<file path="src/rtl/pulse_gen_multi.sv">
// pulse_gen_multi
//   Multi-channel level-to-pulse generator. Each channel optionally
//   synchronises its level input, detects a selectable edge, and emits a
//   registered pulse PULSE_LEN clocks wide. BUSY is the registered OR of
//   all pulse outputs.
//
// Ports:
//   CLK        system clock, rising edge
//   RST        asynchronous active-low reset
//   LVL_SIG    [CH]     level inputs, one bit per channel
//   EDGE_SEL   [2*CH]   per-channel mode, bits [2i+1:2i]:
//                       00 rise, 01 fall, 10 both, 11 disabled
//   PULSE_SIG  [CH]     registered pulse outputs
//   BUSY                registered OR of PULSE_SIG (lags it by one clock)
//
// There is no handshake on this block: inputs are levels, outputs are
// strobes, and every output comes straight from a flop.

module pulse_gen_multi #(
    parameter int CH          = 4,
    parameter int SYNC_STAGES = 0,
    parameter int PULSE_LEN   = 1,
    parameter int RETRIGGER   = 1
) (
    input  logic            CLK,
    input  logic            RST,
    input  logic [CH-1:0]   LVL_SIG,
    input  logic [2*CH-1:0] EDGE_SEL,
    output logic [CH-1:0]   PULSE_SIG,
    output logic            BUSY
);

    localparam int            CW     = $clog2(PULSE_LEN + 1);
    localparam logic [CW-1:0] RELOAD = CW'(PULSE_LEN - 1);
    localparam logic [CW-1:0] ONE    = CW'(1);

    logic [CH-1:0] sync_out;
    logic [CH-1:0] s_cur;
    logic [CH-1:0] s_prev;
    logic [CH-1:0] rise;
    logic [CH-1:0] fall;
    logic [CH-1:0] det;
    logic [CW-1:0] cnt [CH];

    // Optional synchroniser chain; with zero stages the input is taken as
    // already synchronous and feeds s_cur directly.
    generate
        if (SYNC_STAGES == 0) begin : g_nosync
            assign sync_out = LVL_SIG;
        end else begin : g_sync
            logic [CH-1:0] sync_q [SYNC_STAGES];

            always_ff @(posedge CLK or negedge RST) begin
                if (!RST) begin
                    for (int k = 0; k < SYNC_STAGES; k++) begin
                        sync_q[k] <= '0;
                    end
                end else begin
                    sync_q[0] <= LVL_SIG;
                    for (int k = 1; k < SYNC_STAGES; k++) begin
                        sync_q[k] <= sync_q[k-1];
                    end
                end
            end

            assign sync_out = sync_q[SYNC_STAGES-1];
        end
    endgenerate

    // History pair. Clearing to zero means a level already high at reset
    // release reads as a rising edge.
    always_ff @(posedge CLK or negedge RST) begin
        if (!RST) begin
            s_cur  <= '0;
            s_prev <= '0;
        end else begin
            s_cur  <= sync_out;
            s_prev <= s_cur;
        end
    end

    assign rise = s_cur & ~s_prev;
    assign fall = ~s_cur & s_prev;

    always_comb begin
        det = '0;
        for (int i = 0; i < CH; i++) begin
            case (EDGE_SEL[2*i +: 2])
                2'b00:   det[i] = rise[i];
                2'b01:   det[i] = fall[i];
                2'b10:   det[i] = rise[i] | fall[i];
                default: det[i] = 1'b0;
            endcase
        end
    end

    // Width counters. cnt holds the number of further cycles the pulse
    // stays high after the current one. Without retrigger an edge is only
    // accepted while the output is low, so an edge on the final pulse cycle
    // (cnt already 0, output still 1) is dropped.
    always_ff @(posedge CLK or negedge RST) begin
        if (!RST) begin
            PULSE_SIG <= '0;
            for (int i = 0; i < CH; i++) begin
                cnt[i] <= '0;
            end
        end else begin
            for (int i = 0; i < CH; i++) begin
                if (det[i] && (!PULSE_SIG[i] || (RETRIGGER != 0))) begin
                    PULSE_SIG[i] <= 1'b1;
                    cnt[i]       <= RELOAD;
                end else if (cnt[i] != '0) begin
                    PULSE_SIG[i] <= 1'b1;
                    cnt[i]       <= cnt[i] - ONE;
                end else begin
                    PULSE_SIG[i] <= 1'b0;
                end
            end
        end
    end

    always_ff @(posedge CLK or negedge RST) begin
        if (!RST) begin
            BUSY <= 1'b0;
        end else begin
            BUSY <= |PULSE_SIG;
        end
    end

endmodule

</file>
<file path="config.mk">
export PLATFORM = ihp-sg13g2
export DESIGN_NAME = pulse_gen_multi
export DESIGN_NICKNAME = d
export VERILOG_FILES = /design/src/rtl/pulse_gen_multi.sv
export SDC_FILE = /design/constraint.sdc
export NUM_CORES = 1
export LEC_CHECK = 0
export BUFFER_PORTS_ARGS = -buffer_cell sg13g2_buf_2
export CAP_MARGIN = 20
export CORE_AREA = 20 20 83 86
export DETAILED_ROUTE_END_ITERATION = 10
export DIE_AREA = 0 0 103 106
export PLACE_DENSITY = 0.37
export SETUP_SLACK_MARGIN = 0.3
export SLEW_MARGIN = 20
export SYNTH_ARGS = -nofsm -noshare
export SYNTH_HDL_FRONTEND = slang
export SYNTH_SLANG_ARGS = --single-unit
</file>
<file path="constraint.sdc">
create_clock -name CLK -period 0.8 [get_ports CLK]
set_input_delay 0.16 -clock CLK [delete_from_list [all_inputs] [get_ports CLK]]
set_output_delay 0.16 -clock CLK [all_outputs]
set_load 0.01 [all_outputs]
</file>
==> results of run 1 <==
==> through the flow <==
step | std cells | utilization
global placement | 49 | 0.266
CTS | 56 | 0.281
floorplan | 30 | -
finish | 56 | 0.285
global route | 56 | 0.285
detailed placement | 49 | 0.266
==> area by class of cell <==
class / count / area, sq um / area share
timing repair buffer: 22 / 209 / 0.194
clock inverter: 1 / 5.44 / 0.00506
clock buffer: 3 / 27.2 / 0.0253
multi-input combinational: 17 / 196 / 0.182
sequential: 13 / 639 / 0.594
==> cell usage in the layout, fill, tap and decap left out <==
master    count
buf_2        21
dfrbpq_1     12
nand2b_1      4
xor2_1        4
nand3b_1      4
o21ai_1       4
buf_1         3
dfrbpq_2      1
or4_1         1
inv_1         1
buf_8         1
==> cell families (layout without fill, tap and decap cells) <==
logic type             count (synthesis)  in the layout  synth area share
flip-flops                            13             13             0.765
AND/OR/NAND/NOR                        9              9             0.122
AO/OA/AOI/OAI                          4              4            0.0436
XOR/XNOR                               4              4            0.0697
buffers and inverters                  0             26                 0
==> layer usage <==
layer | vias up | GRT usage | share of wire
Metal3 | 0 | 0.0382 | 0.53
Metal4 | 0 | 0 | 0
Metal2 | 126 | 0.0368 | 0.47
Metal1 | 164 | - | -
Metal5 | - | 0 | 0
==> power groups by stage <==
stage                     clock network (mW)  registers, mW  logic (mW)
after floorplan                            0          0.930      0.0261
after global placement                     0          0.927      0.0840
after detailed placement                   0          0.927      0.0843
after CTS                              0.210          0.911      0.0893
after global routing                   0.234          0.915       0.102
final                                  0.203          0.914      0.0913
==> path summary, 6_finish.rpt <==
path                              start      endpoint  cells past startpoint  slack [ns]
max                        PULSE_SIG[0]  PULSE_SIG[0]                      1        0.19
min                          LVL_SIG[3]      s_cur[3]                      1        0.07
min in group asynchronous           RST      s_cur[1]                      1        0.22
max reg2reg                PULSE_SIG[0]          BUSY                      2        0.23
min reg2reg                    s_cur[1]     s_prev[1]                      0        0.23
max in group asynchronous           RST     s_prev[2]                      2        0.39
==> what timing repair did <==
action / 4_1_cts / 5_1_grt
setup buffers: 3 / 0
gates resized for setup: 0 / 2
setup endpoints to repair: 6 / 9
==> registers in the layout, indices dropped and copies added (netlist names) <==
register / count
BUSY: 1
PULSE_SIG: 4
s_cur: 4
s_prev: 4
==> results summary, run 1 <==
The aggregate negative setup slack came out at 0 ns. The region available for standard cell placement spans 3770 sq um. The leftover overflow at the end of global routing came out at 0. Summing over every cut layer, the via total after detailed routing is 290. The count of cell types in the netlist is 6. The highest clock rate came out at 1.63 GHz. The total CTS buffers is 3.

Sorting the synthesized cells by how often they occur yields dfrbpq_1 (13), nand2b_1 (4), nand3b_1 (4), o21ai_1 (4), xor2_1 (4). The routed length on Metal4 is 0 um. The wire length on Metal2 came out at 616 um.

The longest clock path from root to sink contains 2 buffers. The area of the die came out at 10900 sq um. The fraction of layout instances using a drive strength above 1 came out at 0.411. The total number of clock tree sinks came out at 13. The leakage power total is approximately 170 nW. The count of antenna diodes in the layout is 0. In the synthesized netlist the dominant register cell turns out to be dfrbpq_1. The count of H-tree levels built during CTS came out at 1. The maximum number of pins on one net before global-route repair is 8. The net count of the mapped netlist came out at 44.

In this run the power density over the cells is 1120 nW/um^2. The total power draw is 1.21 mW. The top-area cell type share of the netlist area came out at 0.765.

The tool flagged a number of max-cap violations equal to 0. The critical path arrival came out at 0.45 ns. The number of buffers added to fix hold violations after cts came out at 0. Sorting the synthesized cells by area gives the leading types as dfrbpq_1 (76%), xor2_1 (7.0%), nand3b_1 (6.1%).

In the routed layout, each cell is associated on average with a via count of 5.18. The cell area after placement is 1010 sq um. The mean instance size in the synthesized netlist is 27.8 sq um. The final layout contains routed wiring with a total length of 1320 um. The count of warnings emitted by yosys is 1. The largest total area in the synthesized netlist belongs to dfrbpq_1. The final layout net count came out at 71. The violation count after the first detailed-routing iteration came out at 4.

The fill cell instance count of the final layout came out at around 270. The boundary pin count is 19. The cell area after synthesis is ~830 sq um.

The internal power contribution is 1.04 mW. The most common cell in the netlist is dfrbpq_1. The number of global-route vias before repair came to ~330. The starting density of the core is 0.221. The clock latency on the worst-skew pair is 0.17 ns.

The worst pin sits at a relative slew slack of 0.960. After routing the design area is 1080 sq um. The worst path needs 0.612 ns of the cycle, external delays included. The wire length of the first global-routing pass is between 2000 and 2500 um. Together, buffers and inverters on the worst path number 1. The die extent in x is 103 um. The largest single stage delay on the critical path is 0.21 ns. Setup repair after global routing could not meet its margin everywhere. The residual DRC count is 0.

In this run the power spent charging and discharging nets is 0.170 mW. The area added between synthesis and finish is 29.2%. Along the worst path, the maximum fanout reaches 2. The tightest min-delay check is of the in -> reg type. The critical path goes through buf_8. The clock transition at the registers of the reported paths came out at 0.07 ns. The actual slew at the worst max-slew pin came out at 0.0999 ns.

The total Metal3 wirelength after detailed routing came out at 701 um. The final number of max-transition violations is 0. Of the total power, registers draw 0.756.

The CTS root buffer is buf_2. The inserted tap cell count is 0. Across the routed clock network, the largest skew measured is 0.00376 ns. The detail route stage leaves a number of antenna-violating nets equal to 0. The final count of hold timing violations is 0. The type of element launching the critical path is a flip-flop. In this design, the largest share of critical-path delay is due to flip-flops.

The maximum ir drop on the vdd rail is 0.00392 V. The global placer's final weighted congestion came out at 0.501. In the finished design, the share of the clock period the worst path needs comes to 0.766. The count of mapped cells out of synthesis is 30. The critical path in this run is classified as reg -> out. The overall routing resource usage came out at 0.0189. The worst setup path is captured at an output port. The minimum hold slack is about 0.07 ns. The post-synthesis register bit count came out at 13. Setup violations remaining at the end of the flow were counted as 0.

The placement-stage worst setup slack is 0.198 ns. The max-fanout violation count came out at 0. The number of antenna violations at the first check in global routing is 0.

The run finished with clean final reports. The total number of placement rows came out at 16. TritonCTS built the clock tree.

The count of buffers from port buffering is 18. The final worst setup slack came out at between 0.15 and 0.2 ns. The relative contribution of the clock network to total power is 0.168.

The length of the first detailed-routing pass in iterations is 3. For this design, the slowest cell found on the critical path is dfrbpq_2. At the worst endpoint, the required time is between 0.6 and 0.7 ns. The proportion of total power due to net switching came out at 0.141. Dividing the detail-routed wire length by the instance count gives 23.5 um.

Of the total power, combinational logic draws 0.076. The register area share after synthesis came out at 0.765. The height of the die is 106 um.
(Power assumes the default switching activity.)
==> run 2: changes to the inputs <==
ABC_AREA = 1   (was not set)
PLACE_DENSITY = 0.38   (was 0.37)
==> run 2 against run 1 <==
  * Total power rose by 2.5%
  * Clock power barely moved
  * First-iteration DRC count increased by 50%
  * Largest cell class unchanged
  * Clock skew is 0.0024 ns lower
  * Largest power group unchanged
  * Critical path depth is the same
  * Highest routed layer unchanged
==> results summary, run 2 <==
The count of buffers from port buffering came out at 18. Clock skew on the completed layout was measured at 0.00141 ns. Yosys attributes the largest share of cell area to dfrbpq_1 (73%), xnor2_1 (6.6%), xor2_1 (6.6%). The count of mapped cells out of synthesis came out at 36.

The finished cells cover around 1100 sq um. The actual slew at the worst max-slew pin is 0.0947 ns. The cell area after placement is 1060 sq um. The final count of hold timing violations is 0. The number of placed instances, taps included is 55.

The number of max-capacitance violations reported is 0. The critical path starts at PULSE_SIG[2]. The final number of max-transition violations came out at 0. The max-fanout violation count is 0.

The count of antenna diodes in the layout came out at 0. The detail-routed via count per cell came out at approximately 4.6. The total power draw came out at 1.24 mW. Cell internal power was estimated by the tool at 1.06 mW.

The inserted tap cell count came out at 0. The leakage power total came out at 171 nW. The areal power density over the cells is 1110 nW/um^2. The final worst-path cycle share came out at 0.762. The total number of placement rows is 16.

In this run the power spent charging and discharging nets is ~0.18 mW. The share of total power in sequential cells came out at 0.751. The post-route minimum period came out at roughly 0.6 ns.

The clock latency on the worst-skew pair is 0.16 ns. The number of buffers and inverters on the critical path is 1. The TritonCTS clock tree is done. The worst register-to-register path begins at s_cur[2]. The count of cells in the finished layout, fillers not included, comes to 61.

The library cells used most frequently in the layout, excluding fill and tap cells, are buf_2 (21), dfrbpq_1 (8), dfrbpq_2 (5), inv_1 (5). The fraction of layout instances using a drive strength above 1 is 0.508. The floorplan step defined a die boundary enclosing 10900 sq um. The boundary pin count came out at 19.

The final layout net count is 76. The tightest slew margin relative to the limit is 0.962. The overall routing resource usage is 0.0184. The core outline area is 3770 sq um.

For this run the aggregate overflow at the end of global routing stands at 0. In the final layout, the registers with the most flip-flops are PULSE_SIG x4, s_cur x4, s_prev x4. Yosys instantiated no cell more often than dfrbpq_1. The total CTS buffers is 3. The top-area cell type share of the netlist area came out at 0.727. The run finished with clean final reports. The final wirelength is between 1000 and 1500 um. Setup repair after global routing could not meet its margin everywhere. The wire length of the first global-routing pass came out at 2000 um. Grouping stages by cell kind, the critical path spends the most delay in flip-flops. The global placer's final weighted congestion is between 0.4 and 0.5. The violation count after the first detailed-routing iteration is 6. In this run the vertical extent of the chip is 106 um.

Measured on the finished design, the core utilization comes to 0.297. The most used routing layer in global routing is Metal3. A synthesized cell averages around 24 sq um. The total number of clock tree sinks came out at 13. The maximum root-to-sink buffer count is 2. The wire-length estimate of the detail-placed layout is between 1000 and 1500 um. The proportion of total power due to net switching is 0.144. The number of nets handed over by synthesis was 50. The area added between synthesis and finish is 27.7%. For the worst flop-to-flop path, the logic depth is 2. The path class of the lowest-slack min-delay path is in -> reg. The starting density of the core is 0.232.

The cell with the largest stage delay on the worst path is dfrbpq_1. STA classifies the critical path startpoint as a flip-flop. Measured along the x axis, the die boundary spans just over 100 um. The worst-case IR drop observed on VDD is about 0.0053 V. The worst-case register-to-register setup slack came out at 0.27 ns. Setup violations remaining at the end of the flow were counted as 0. The signal on the critical path passes through buf_2.

The Metal3 demand-to-capacity share in global routing came out at 0.0369. The most used flip-flop cell after synthesis is dfrbpq_1. The worst setup path is of the reg -> out kind. The number of global-route vias before repair came out at 319. The maximum fanout count along the critical path is 2. The count of warnings emitted by yosys is 1.

The number of logic stages on the critical path including buffering is 1. The count of cell types in the netlist is 8. At the worst endpoint, the arrival time is ~0.45 ns. Leaving out fill and tap cells, the most frequent cell in the layout is buf_2. The root buffer cell chosen for the clock tree is buf_2. The cell area after synthesis came out at 876 sq um. The residual DRC count came out at 0. The fill cell instance count of the final layout is 258. Setup total negative slack on the finished layout was measured at 0 ns. The register area share after synthesis is 0.727.

The number of antenna violations at the first check in global routing is 0. In this run the remaining antenna-violating nets after routing total 0. The end of the worst register-to-register path is PULSE_SIG[2]. The worst path required time is 0.64 ns. The highest clock rate came out at 1.64 GHz.

The count of H-tree levels built during CTS came out at 1. The clock transition at the registers of the reported paths is 0.07 ns. The share of total power dissipated in the clock network is 0.162. The part of the total power dissipated in combinational logic is 0.087.

The maximum number of pins on one net before global-route repair came out at 9. The first TritonRoute pass finished after 2 iterations. The endpoint type of the worst setup path is an output port. The routing usage on Metal2 is 0.0363. The average wire per cell in the routed design came out at about 21 um.

The stage delay of the slowest cell on the critical path came out at 0.20 ns. The worst setup path endpoint is PULSE_SIG[2]. For this run, global-route usage on Metal4 was measured as 0.

The via count came out at 280. Counting flops and latches in the post-synthesis netlist gives 13. The cell type with the highest aggregate area in the netlist is dfrbpq_1.
run 2: cell types whose count changed in the layout (fill, tap and decap cells not counted), sizes merged, moves of 4 or more:
cell    change
nand2b      -4
inv         +4
nand3b      -4
nor2        +6
nor2b       +4
xnor2       +4
o21ai       -4
run 2: stage by stage:
stage,setup slack [ns],hold WS (ns)
3_3_place_gp,0.268,0.232
2_1_floorplan,0.309,0.192
6_report,0.191,0.0723
5_1_grt,0.145,0.0424
4_1_cts,0.174,0.0613
3_5_place_dp,0.262,0.230
run 2: worst min path at each step:
stage          startpoint   endpoint  slack, ns  cells after the start
6_report       LVL_SIG[2]   s_cur[2]       0.07                      1
5_1_grt        LVL_SIG[3]   s_cur[3]       0.04                      1
4_1_cts        LVL_SIG[2]   s_cur[2]       0.06                      1
3_5_place_dp     s_cur[3]  s_prev[3]       0.23                      0
3_3_place_gp     s_cur[2]  s_prev[2]       0.23                      0
2_1_floorplan  LVL_SIG[0]   s_cur[0]       0.19                      0
run 2: timing repair:
item / 4_1_cts / 5_1_grt
setup endpoints to repair: 9 / 10
hold buffers: 0 / 0
setup buffers: 2 / 0
gates cloned: 0 / 0
pin swaps: 3 / 2
resized for setup: 3 / 2
run 2: routing by layer:
layer,vias to the layer above,share of wire,routed length [um]
Metal2,113,0.46,598
Metal5,-,0,0
Metal1,167,-,-
Metal4,0,0,0
Metal3,0,0.54,689
run 2: power by group through the flow:
stage	Sequential [mW]	Clock, mW	Combinational [mW]
CTS	0.926	0.211	0.111
global placement	0.939	0	0.106
detailed placement	0.939	0	0.106
floorplan	0.944	0	0.0385
finish	0.930	0.201	0.108
global route	0.930	0.238	0.119
run 2: cell families (layout without fill, tap and decap cells):
logic type / Yosys count / after routing / share of synthesized area
flops: 13 / 13 / 0.727
simple gates: 11 / 11 / 0.116
xor+xnor: 8 / 8 / 0.133
buf+inv: 4 / 29 / 0.0248
run 2: layout make-up:
type | instances | area (sq um) | share of cell area
timing repair buffer | 21 | 201 | 0.180
clock buffer | 3 | 27.2 | 0.0243
clock inverter | 1 | 5.44 | 0.00486
inverter | 4 | 21.8 | 0.0194
sequential | 13 | 646 | 0.577
multi-input combinational | 19 | 218 | 0.194
